===== config.mk =====
export PLATFORM = asap7
export DESIGN_NAME = sequencer_rw_mgr_arbiter
export DESIGN_NICKNAME = d
export VERILOG_FILES = /design/src/rtl/sequencer_rw_mgr_arbiter.sv
export SDC_FILE = /design/constraint.sdc
export NUM_CORES = 1
export LEC_CHECK = 0
export BUFFER_PORTS_ARGS = -buffer_cell BUFx2_ASAP7_75t_R
export CAP_MARGIN = 20
export CORE_MARGIN = 2.5
export CORE_UTILIZATION = 46
export CORNER = TC
export DETAILED_ROUTE_END_ITERATION = 6
export MAX_ROUTING_LAYER = M5
export PLACE_DENSITY = 0.89
export SETUP_SLACK_MARGIN = 15.0
export SLEW_MARGIN = 5
export SYNTH_ARGS = -nofsm -noshare
export SYNTH_HDL_FRONTEND = slang
export SYNTH_SLANG_ARGS = --single-unit

===== constraint.sdc =====
# times in ps, capacitances in fF
create_clock -name avl_clk -period 489 [get_ports avl_clk]
set_input_delay 97.8 -clock avl_clk [delete_from_list [all_inputs] [get_ports avl_clk]]
set_output_delay 97.8 -clock avl_clk [all_outputs]
set_load 5 [all_outputs]

===== src/rtl/sequencer_rw_mgr_arbiter.sv =====
// Two-master Avalon-MM arbiter in front of the rw_mgr slave: whole-transaction
// round-robin grants, optional lock, and a stall watchdog that forces a termination.
module sequencer_rw_mgr_arbiter #(
   parameter int                        AVL_DATA_WIDTH    = 32,
   parameter int                        AVL_ADDRESS_WIDTH = 16,
   parameter int                        TIMEOUT_CYCLES    = 4096,
   parameter logic [AVL_DATA_WIDTH-1:0] ERR_DATA          = 32'hDEAD_BEEF
) (
   input  logic                         avl_clk,
   input  logic                         avl_reset,
   input  logic [AVL_ADDRESS_WIDTH-1:0] m0_address,
   input  logic                         m0_write,
   input  logic                         m0_read,
   input  logic [AVL_DATA_WIDTH-1:0]    m0_writedata,
   input  logic                         m0_lock,
   output logic [AVL_DATA_WIDTH-1:0]    m0_readdata,
   output logic                         m0_waitrequest,
   input  logic [AVL_ADDRESS_WIDTH-1:0] m1_address,
   input  logic                         m1_write,
   input  logic                         m1_read,
   input  logic [AVL_DATA_WIDTH-1:0]    m1_writedata,
   input  logic                         m1_lock,
   output logic [AVL_DATA_WIDTH-1:0]    m1_readdata,
   output logic                         m1_waitrequest,
   output logic [AVL_ADDRESS_WIDTH-1:0] s_address,
   output logic                         s_write,
   output logic                         s_read,
   output logic [AVL_DATA_WIDTH-1:0]    s_writedata,
   input  logic [AVL_DATA_WIDTH-1:0]    s_readdata,
   input  logic                         s_waitrequest,
   output logic [1:0]                   grant,
   output logic                         timeout_err,
   input  logic                         err_clear
);

   typedef enum logic [1:0] {
      IDLE   = 2'd0,
      ACTIVE = 2'd1,
      TERM   = 2'd2
   } state_t;

   localparam bit          WD_EN    = (TIMEOUT_CYCLES != 0);
   localparam logic [15:0] CNT_LAST = WD_EN ? 16'(TIMEOUT_CYCLES - 1) : 16'd0;

   state_t      state;
   logic        owner;
   logic        last_owner;
   logic [15:0] stall_cnt;

   logic req0, req1, own_req, own_lock, stalled, wd_fire;

   assign req0     = m0_read | m0_write;
   assign req1     = m1_read | m1_write;
   assign own_req  = owner ? req1 : req0;
   assign own_lock = owner ? m1_lock : m0_lock;
   assign stalled  = (state == ACTIVE) && own_req && s_waitrequest;
   assign wd_fire  = WD_EN && stalled && (stall_cnt == CNT_LAST);

   always_ff @(posedge avl_clk or posedge avl_reset) begin
      if (avl_reset) begin
         state       <= IDLE;
         owner       <= 1'b0;
         last_owner  <= 1'b1;
         stall_cnt   <= 16'd0;
         timeout_err <= 1'b0;
      end else begin
         // a new timeout beats a simultaneous clear
         if (wd_fire)
            timeout_err <= 1'b1;
         else if (err_clear)
            timeout_err <= 1'b0;

         case (state)
            IDLE: begin
               if (req0 | req1) begin
                  owner     <= (req0 & req1) ? ~last_owner : req1;
                  state     <= ACTIVE;
                  stall_cnt <= 16'd0;
               end
            end
            ACTIVE: begin
               if (own_req && !s_waitrequest) begin
                  last_owner <= owner;
                  stall_cnt  <= 16'd0;
                  if (!own_lock)
                     state <= IDLE;
               end else if (own_req) begin
                  if (wd_fire)
                     state <= TERM;
                  else if (WD_EN)
                     stall_cnt <= stall_cnt + 16'd1;
               end else if (!own_lock) begin
                  state <= IDLE;
               end
            end
            TERM: begin
               last_owner <= owner;
               state      <= IDLE;
            end
            default: state <= IDLE;
         endcase
      end
   end

   always_comb begin
      s_address      = '0;
      s_write        = 1'b0;
      s_read         = 1'b0;
      s_writedata    = '0;
      m0_waitrequest = req0;
      m1_waitrequest = req1;
      m0_readdata    = '0;
      m1_readdata    = '0;
      grant          = 2'b00;
      case (state)
         ACTIVE: begin
            grant       = owner ? 2'b10 : 2'b01;
            s_address   = owner ? m1_address : m0_address;
            s_write     = owner ? m1_write : m0_write;
            s_read      = owner ? m1_read : m0_read;
            s_writedata = owner ? m1_writedata : m0_writedata;
            if (owner) begin
               m1_waitrequest = s_waitrequest;
               m1_readdata    = s_readdata;
            end else begin
               m0_waitrequest = s_waitrequest;
               m0_readdata    = s_readdata;
            end
         end
         TERM: begin
            // release the owner with the error pattern; the slave sees nothing
            grant = owner ? 2'b10 : 2'b01;
            if (owner) begin
               m1_waitrequest = 1'b0;
               m1_readdata    = ERR_DATA;
            end else begin
               m0_waitrequest = 1'b0;
               m0_readdata    = ERR_DATA;
            end
         end
         default: ;
      endcase
   end

endmodule


## Yosys cells after proc, flatten, opt, wreduce, memory -nomap -nowiden

Cells that the tools add are included.

- Bits in registers: 21
- Output and inout bits: 119
- Bits of input ports: 138

- Reduce and logical (&&, ||, !) cells: 14
- Add/subtract/negate cells: 1
- Bitwise gates (word level): 5
- Equal/unequal tests: 8
- Multiplexer cells: 40

Operators with widths:

| cell | count |
|---|---|
| $mux 32 | 6 |
| $pmux 32 s2 | 2 |
| $mux 16 | 6 |
| $pmux 16 s2 | 1 |
| $add 16x1->16 const B | 1 |
| $eq 16x12->1 const B | 1 |
| $mux 1 | 14 |
| $mux 2 | 7 |
| $ne 3x2->1 const B | 2 |
| $pmux 1 s2 | 3 |
| $reduce_and 2->1 | 3 |
| $reduce_bool 2->1 | 3 |
| $logic_and 1x1->1 | 4 |
| $ne 4x3->1 const B | 1 |
| $pmux 2 s2 | 1 |
| $reduce_and 4->1 | 1 |
| $or 1x1->1 | 3 |
| $eq 2x1->1 const B | 1 |
| $eq 2x2->1 const B | 1 |
| $logic_not 2->1 | 1 |
| $ne 2x1->1 const B | 1 |
| $ne 2x2->1 const B | 1 |
| $reduce_or 2->1 | 1 |
| $and 1x1->1 | 1 |
| other kinds (2) | 2 |

## Logic depth before layout (Yosys ltp)

Gate-level depths: netlist (run 1).

- Depth after elaboration: 9
- Mapped depth: 7
- Depth with buffers taken out: 5

## Least setup slack after synthesis (run 1)

No wires, ideal clock.

- Path type: reg2out
- From: register owner
- To: output port m1_readdata[18]
- Path buffers: 3
- Arrival time: 259.4 ps
- Setup slack: 131.8 ps
- Cell stages (with the launch flop): 7
- Cells stage by stage: DFFASRHQNx1 BUFx2 INVx1 BUFx2 AND2x2 BUFx2 OA21x2

- Longest elaborated chain between the ends: 2
- Elaborated cells between the ends (all ways): 3
- Classes of those cells: 3 x mux

RTL lines:

| item | RTL line | text |
|---|---|---|
| start: declaration | 46 | `logic owner;` |
| start signal: assignment | 76 | `owner <= (req0 & req1) ? ~last_owner : req1;` |
| $mux 32 (on tied branches) | 133, 122 |  |
| $pmux 32 s2 * | 115 | `case (state)` |
| end: declaration | 23 | `output logic [AVL_DATA_WIDTH-1:0] m1_readdata,` |

Every way passes the cells marked *; elsewhere a longest branch is shown, timed or not.

## Final worst setup path (run 1)

- From: register state[1]
- To: output port m1_waitrequest

- Longest elaborated chain between the ends: 2
- Elaborated cells between the ends (all ways): 3
- Classes of those cells: 2 x eq/ne; 1 x mux

RTL lines:

| item | RTL line | text |
|---|---|---|
| start: declaration | 45 | `state_t state;` |
| start signal: assignment | 61 | `state <= IDLE;` |
| start signal: assignment | 77 | `state <= ACTIVE;` |
| start signal: assignment | 86 | `state <= IDLE;` |
| $eq 2x2->1 or $eq 2x1->1 (tied branches) | 115 |  |
| $pmux 1 s2 * | 115 |  |
| end: declaration | 24 | `output logic m1_waitrequest,` |

Marks and branches as above.

==> impl_metrics.csv, run 1 <==
group,metric,value,unit
run_status,status,"completed",
cells_and_area,ff_latch_area,7.96,sq um
clock_tree,cts_resized,0,
floorplan,chipHeight,14.6,um
drt,vias,4910,
cells_and_area,final_area,62.0,sq um
sta,hold_viol_final,0,
clock_tree,cts_sinks,21,
clock_tree,cts_tree,"built",
synth,synthCells,396,
sta,rsz0062_at_grt,"no",
clock_tree,numCtsBuffers,3,
drt,wl,1940,um
sta,clock_skew,3.91,ps
drt,drc,0,
drt,wl_m3,752,um
sta,drv_slew,0,
placed_design,place_congestion,0.650,
global_routing,grt_pass1_vias,4351,
min_path,hold_path.class,"in2reg",
clock_tree,insertion_delay,47,ps
sta,max_freq,2260,MHz
cells_and_area,area_growth,46.5,%
synth,avgSynthCellArea,0.107,sq um
floorplan,coreArea,87.2,sq um
drt,vias_per_cell,6.88,
sta,max-slew-margin-rel,0.449,
clock_tree,cts-hold-fix-buffers,0,
global_routing,globalRouteOverflowTotal,0,
critical_path,worstReg2RegEnd,"stall_cnt[3]",
cells_and_area,final_layout_size_suffix_gt1_frac,0.693,
floorplan,die_w,14.6,um
floorplan,die_area,213,sq um
clock_tree,h-tree-depth,1,
sta,worst_slew_pin_slew,176,ps
critical_path,crit_type,"reg2out",
critical_path,cp_max_fo,26,
synth,synthAdderAreaFrac,0,
critical_path,r2r_start,"state[0]",
placed_design,dpl_cell_area,61.7,sq um
drt,drt-m2-wl,604,um
clock_tree,path_clk_slew,35,ps
clock_tree,cts_setup_buffers,0,
critical_path,critPathLaunchType,"flop",
sta,setup_viol,0,
global_routing,grt_max_degree,66,
drt,wire_per_inst,2.72,um
synth,yosysWarnings,1,
sta,fin_crit,443,ps
drt,top_layer,"M5",
critical_path,reg2reg_slack,100,ps
sta,fin_setup_tns,0,ps
synth,yosys.area_share.xor_xnor,0.00379,
floorplan,start_util,0.485,
placed_design,dp.final_hpwl,1670,um
cells_and_area,antenna_cells,0,
cells_and_area,num-fill-cells,483,
synth,synth-seq-area-share,0.188,
global_routing,grt_usage,0.132,
pwr,powerDensity,14700,nW/um^2
synth,netlist_area,42.3,sq um
clock_tree,cts_max_path_buffers,2,
synth,synth_compound_area_frac,0.347,
synth,synth_seq_cells,21,
floorplan,pin_count,257,
synth,synth_simple_gate_area_share,0.372,
drt,ant_nets,0,
critical_path,endpoint_kind,"output port",
clock_tree,cts_root_buffer,"BUFx2",
global_routing,grt_first_pass_wirelength,2690,um
critical_path,critPathArrivalTime,345,ps
sta,period_share,0.906,
pwr,max-vdd-ir-drop,0.00590,V
placed_design,numPortBuffers,256,
synth,synth-main-ff-cell,"DFFASRHQNx1",
drt,wl_m4,358,um
critical_path,crit_path_start,"state[1]",
critical_path,cp-endpoint,"m1_waitrequest",
critical_path,required,391,ps
synth,postSynth.asyncResetShare,1.00,
cells_and_area,multi_input_area,30.6,sq um
cells_and_area,nNetsFinal,785,
pwr,leakage,52.2,nW
floorplan,rows,34,
run,cap_violations,0,
drt,first_pass_iters,4,
critical_path,worst-r2r-cell-count,6,
synth,synth_comb_area_leader,"simple AND/OR/NAND/NOR gates",
sta,timing.hold.ws,53.7,ps
synth,synth_cell_types,29,
drt,drtIter0Drc,116,
[synthesized netlist by cell type (2+ instances only)]
cell	number	area [sq um]
BUFx2	32	2.33
AND4x1	9	0.919
AND5x1	4	0.467
AOI21x1	2	0.233
AO21x1	53	4.64
INVx1	25	1.09
NOR2x1	10	0.875
OR2x2	5	0.437
OAI22x1	6	0.875
NOR3x1	2	0.321
DFFASRHQNx1	21	7.96
OA21x2	50	5.10
OA211x2	16	1.87
BUFx6f	2	0.292
OAI21x1	7	0.816
AO32x1	2	0.233
AND3x1	9	0.787
AO211x2	2	0.467
OR4x1	3	0.306
AND2x2	108	9.45
OR5x1	4	0.467
OR3x1	9	0.787
NAND2x1	9	0.787
[logic make-up after synthesis]
group / after synthesis
DFF: 21
xor gates and xnor gates: 1
and+or+nand+nor: 173
buffers and inverters: 59
other: 1
AOI/OAI and AO/OA: 141
[critical path: stages, from the launching register on]
cell and delay (ps):
DFFASRHQNx1 105, XOR2x2 54, AND2x2 57, INVx1 16
AO32x1 34, BUFx2 29
[worst min-delay path by stage]
stage,start,endpoint,slack (ps),cells after the start
finish,err_clear,timeout_err,54,2
global route,err_clear,timeout_err,51,2
CTS,err_clear,timeout_err,54,2
detailed placement,timeout_err,timeout_err,58,1
global placement,timeout_err,timeout_err,56,1
floorplan,timeout_err,timeout_err,55,1
[report_power, final]
part	total (mW)	switching [mW]	internal, mW
clock network	0.0235	0.0151	0.00837
registers	0.0493	0.00750	0.0418
logic	0.835	0.489	0.346
[through the flow]
stage	instances	utilization	power, mW	worst slack [ps]
floorplan	416	-	0.691	132
global placement	710	0.707	0.882	109
detailed placement	710	0.707	0.888	105
CTS	714	0.710	0.912	47.0
global route	714	0.710	0.940	31.8
finish	714	0.710	0.908	45.8
[state kept, by name, indices dropped and copies added, names as in the netlist]
signal and cells:
stall_cnt 16, state 2, last_owner 1, owner 1, timeout_err 1
[layout by cell type, fill, tap and decap left out, types with 2 or more instances in the layout]
master,synthesis,final
BUFx2,32,260
AND2x2,108,108
AO21x1,53,53
OA21x2,50,50
INVx1,25,24
DFFASRHQNx1,21,21
TIEHIx1,1,21
OA211x2,16,16
NOR2x1,10,10
OR3x1,9,9
NAND2x1,9,9
AND3x1,9,9
AND4x1,9,9
OAI21x1,7,7
OAI22x1,6,6
OR2x2,5,5
OR5x1,4,4
AND5x1,4,4
OR4x1,3,3
NOR3x1,2,2
AO211x2,2,2
AOI21x1,2,2
AO32x1,2,2
BUFx6f,2,2
BUFx3,0,2
[cell type report]
cell class | count | area share
tie | 21 | 0.0148
sequential | 21 | 0.129
tap | 68 | 0.0320
inverter | 25 | 0.0179
clock buffer | 4 | 0.00471
multi-input combinational | 315 | 0.493
timing repair buffer | 260 | 0.309
[metal layers]
metal  up-vias  global-route usage
M7           -                   -
M6           0                   -
M5           0              0.0578
M4         138              0.0654
M3         495               0.177
M2        2428               0.204
M1        1849                   -
Power figures use the tool's default switching activity.
==> run 2: changes to the inputs <==
Settings changed: CORE_UTILIZATION 46 to 40, PLACE_DENSITY 0.89 to 0.79.
==> impl_metrics.csv, run 2 (same netlist as run 1, synthesis figures left out) <==
group,metric,value,unit
sta,worst_slew_pin_slew,178,ps
floorplan,coreArea,102,sq um
floorplan,start_util,0.415,
drt,vias,4741,
critical_path,path_delay_family,"buffers and inverters",
cells_and_area,nNetsFinal,786,
drt,first_pass_iters,3,
cells_and_area,reg_top3,"stall_cnt (16), state (2)",
placed_design,dpl_cell_area,61.8,sq um
floorplan,pin_count,257,
clock_tree,cts_resized,0,
critical_path,worstPathBufferInverterCount,3,
clock_tree,cts_tree,"built",
clock_tree,cts_sinks,21,
sta,rsz0062_at_grt,"no",
critical_path,cp_max_fo,65,
clock_tree,cts_root_buffer,"BUFx2",
sta,drv_slew,0,
clock_tree,cts-hold-fix-buffers,0,
drt,drtIter0Drc,110,
critical_path,required,391,ps
critical_path,slowest_delay,73,ps
global_routing,grt_util_m2,0.172,
clock_tree,cts_setup_buffers,0,
clock_tree,insertion_delay,48,ps
sta,worst_slack,48.9,ps
placed_design,pre_cts_ws,104,ps
sta,max-slew-margin-rel,0.444,
floorplan,die_w,15.3,um
critical_path,crit_type,"reg2out",
drt,wire_per_inst,2.58,um
cells_and_area,final_cell_mix,"BUFx2, AND2x2, AO21x1",
critical_path,critPathLaunchType,"flop",
drt,drc,0,
run,cap_violations,0,
global_routing,grt_pass1_vias,4381,
sta,max_freq,2270,MHz
run_status,status,"completed",
placed_design,place_congestion,0.630,
sta,hold_viol_final,0,
pwr,leakage,52.4,nW
drt,wl,1860,um
cells_and_area,regMostFlops,"stall_cnt",
global_routing,gr-usage-m4,0.0506,
cells_and_area,largest_reg_flops,16,
floorplan,die_area,234,sq um
cells_and_area,final_layout_size_suffix_gt1_frac,0.694,
clock_tree,path_clk_slew,37,ps
global_routing,grt_util_m3,0.157,
clock_tree,h-tree-depth,1,
critical_path,path_cells,"BUFx3, AND2x2, INVx1, AO32x1, BUFx2",
sta,fin_setup_tns,0,ps
critical_path,critPathArrivalTime,342,ps
cells_and_area,area_growth,47.2,%
floorplan,rows,37,
drt,vias_per_cell,6.58,
pwr,powerDensity,14600,nW/um^2
cells_and_area,final_common_cell,"BUFx2",
global_routing,grt_max_degree,66,
global_routing,globalRouteOverflowTotal,0,
drt,ant_nets,0,
pwr,max-vdd-ir-drop,0.00603,V
floorplan,chipHeight,15.3,um
cells_and_area,final_area,62.2,sq um
global_routing,grt_first_pass_wirelength,2580,um
placed_design,dp.final_hpwl,1610,um
min_path,hold_path.class,"in2reg",
sta,period_share,0.900,
placed_design,numPortBuffers,256,
cells_and_area,antenna_cells,0,
global_routing,busiest_layer,"M2",
clock_tree,numCtsBuffers,3,
sta,clock_skew,4.91,ps
critical_path,crit_slowest_cell,"BUFx3",
critical_path,endpoint_kind,"output port",
sta,setup_viol,0,
global_routing,grt_usage,0.114,
clock_tree,cts_max_path_buffers,2,
sta,fin_crit,440,ps
## run 2: cell count changes in the layout (fill, tap and decap cells not counted)
cell / change
BUFx10: +1
BUFx2: -1
BUFx6f: -2
BUFx3: +3
## run 2: through the flow
| step | hold slack (ps) | utilization | total power [mW] | cells |
|---|---|---|---|---|
| 2_1_floorplan | 54.7 | - | 0.691 | 416 |
| 3_3_place_gp | 56.5 | 0.606 | 0.876 | 717 |
| 3_5_place_dp | 57.1 | 0.606 | 0.883 | 717 |
| 4_1_cts | 53.0 | 0.610 | 0.914 | 721 |
| 5_1_grt | 52.2 | 0.610 | 0.941 | 721 |
| 6_report | 53.8 | 0.610 | 0.907 | 721 |
## run 2: where the power goes
group          total [mW]  internal (mW)  switching (mW)  leakage (nW)
registers          0.0490         0.0418         0.00723          3.10
logic               0.828          0.344           0.484          48.8
clock network      0.0303         0.0149          0.0154         0.512
## run 2: routing by layer
layer,wire length (um),up-vias
M1,-,1851
M2,598,2322
M3,730,406
M4,288,162
M5,244,0
M6,0,0
M7,0,-
## run 2: worst paths after layout
path | depth (start not counted) | slack (ps) | endpoint | from
max in group asynchronous | 2 | 326 | last_owner | avl_reset
min reg2reg | 1 | 55 | timeout_err | timeout_err
max reg2reg | 6 | 98 | stall_cnt[3] | state[0]
max | 5 | 49 | m0_waitrequest | owner
min in group asynchronous | 2 | 89 | stall_cnt[4] | avl_reset
min | 2 | 54 | timeout_err | err_clear
## run 2: final cells by class
type	instances	area, sq um
Timing Repair Buffer	261	19.1
Multi-Input combinational cell	315	30.6
Inverter	25	1.11
Tap cell	74	2.16
Clock buffer	4	0.423
Fill cell	622	39.7
Tie cell	21	0.919
Sequential cell	21	7.96
==> run 3: changes to the inputs <==
Settings changed: CORE_UTILIZATION 40 to 39, PLACE_DENSITY 0.79 to 0.8.
Clock period 489 ps to 370 ps, I/O delays scaled along.
==> impl_metrics.csv, run 3 (same netlist as run 1, synthesis figures left out) <==
group,metric,value,unit
floorplan,die_area,238,sq um
drt,vias,5078,
critical_path,crit_slowest_cell,"DFFASRHQNx1",
placed_design,place_inst,724,
global_routing,busiest_layer,"M2",
critical_path,required,296,ps
global_routing,grt_usage,0.118,
clock_tree,numCtsBuffers,3,
global_routing,globalRouteOverflowTotal,0,
global_routing,grt_max_degree,53,
cells_and_area,largest_reg_flops,16,
sta,fin_setup_tns,0,ps
placed_design,dp.final_hpwl,1650,um
cells_and_area,nNetsFinal,806,
cells_and_area,reg_top3,"stall_cnt (16), state (2)",
cells_and_area,stdcell_count,741,
floorplan,chipHeight,15.4,um
critical_path,critPathLaunchType,"flop",
critical_path,endpoint_kind,"output port",
sta,period_share,0.953,
min_path,hold_path.class,"in2reg",
critical_path,slowest_delay,77,ps
clock_tree,cts_root_buffer,"BUFx2",
clock_tree,path_clk_slew,36,ps
global_routing,gr-usage-m4,0.0481,
pwr,max-vdd-ir-drop,0.00910,V
clock_tree,cts-hold-fix-buffers,0,
drt,first_pass_iters,4,
global_routing,grt_util_m2,0.188,
critical_path,critPathArrivalTime,278,ps
placed_design,pre_cts_ws,42.7,ps
drt,ant_nets,0,
floorplan,rows,37,
sta,worst_slack,17.6,ps
drt,wire_per_inst,2.64,um
critical_path,crit_top_cell,"BUFx3",
cells_and_area,antenna_cells,0,
global_routing,grt_pass1_vias,4427,
sta,worst_slew_pin_slew,183,ps
pwr,power,1.29,mW
critical_path,cp_max_fo,13,
drt,vias_per_cell,6.85,
sta,clock_skew,4.30,ps
clock_tree,cts_tree,"built",
sta,drv_slew,0,
placed_design,numPortBuffers,256,
run,cap_violations,0,
floorplan,start_util,0.408,
global_routing,grt_first_pass_wirelength,2740,um
pwr,powerDensity,19700,nW/um^2
sta,max-slew-margin-rel,0.427,
sta,max_freq,2840,MHz
cells_and_area,final_common_cell,"BUFx2",
sta,setup_viol,0,
sta,hold_viol_final,0,
sta,fin_crit,352,ps
critical_path,crit_type,"reg2out",
floorplan,die_w,15.4,um
drt,wl,1960,um
sta,rsz0062_at_grt,"yes",
run_status,status,"completed",
pwr,leakage,58.3,nW
cells_and_area,finish.utilization,0.633,
placed_design,place_congestion,0.615,
critical_path,path_cells,"XOR2x2, BUFx3, AND2x4, OA21x2, BUFx3",
floorplan,pin_count,257,
cells_and_area,final_cell_mix,"BUFx2, AND2x2, BUFx3",
clock_tree,insertion_delay,48,ps
clock_tree,h-tree-depth,1,
drt,drtIter0Drc,110,
cells_and_area,regMostFlops,"stall_cnt",
clock_tree,cts_sinks,21,
global_routing,grt_util_m3,0.166,
cells_and_area,area_growth,55.0,%
drt,drc,0,
clock_tree,cts_max_path_buffers,2,
cells_and_area,final_layout_size_suffix_gt1_frac,0.703,
floorplan,coreArea,104,sq um
==> run 3: final timing paths <==
path	startpoint	endpoint	slack, ps	cells after the start
max in group asynchronous	avl_reset	last_owner	231	2
worst max register to register	stall_cnt[6]	stall_cnt[13]	40	5
worst max-delay path	state[1]	m1_readdata[2]	18	5
min in group asynchronous	avl_reset	stall_cnt[6]	65	2
worst min-delay path	err_clear	timeout_err	29	2
worst min register to register	timeout_err	timeout_err	55	1
==> run 3: metrics by stage <==
step | hold slack [ps] | cell area (sq um)
floorplan | 54.7 | 43.2
global placement | 56.7 | 62.6
detailed placement | 57.0 | 62.6
CTS | 28.3 | 63.4
global route | 24.7 | 65.5
finish | 28.7 | 65.5
==> run 3: what timing repair did <==
action	in CTS	in global routing
endpoints found under the setup margin	88	97
cloned	0	4
resized for setup	10	45
setup buffers	2	7
pin swaps	0	2
==> run 3: power breakdown <==
part	internal, mW	switching, mW	leakage [nW]
Clock	0.0111	0.0207	0.273
Sequential	0.0552	0.00779	3.10
Combinational	0.531	0.666	55.0
Total	0.597	0.694	58.3
==> run 3: layout make-up <==
class,instances,area (sq um)
Clock buffer,4,0.292
Fill cell,569,38.1
Inverter,25,1.12
Multi-Input combinational cell,319,31.5
Sequential cell,21,7.96
Tap cell,74,2.16
Tie cell,21,0.919
Timing Repair Buffer,277,21.6
==> run 3: critical path, delay by kind of cell (launching register included) <==
kind	cells	cell delay, ps
flip-flops	1	77
XOR/XNOR	1	52
buffers and inverters	2	46
AND/OR/NAND/NOR	1	28
AO/OA/AOI/OAI	1	25
==> run 3: routing by layer <==
metal  up-vias  wire, um
M1        1895         -
M2        2583       691
M3         455       830
M4         145       253
M5           0       182
M6           0         0
M7           -         0
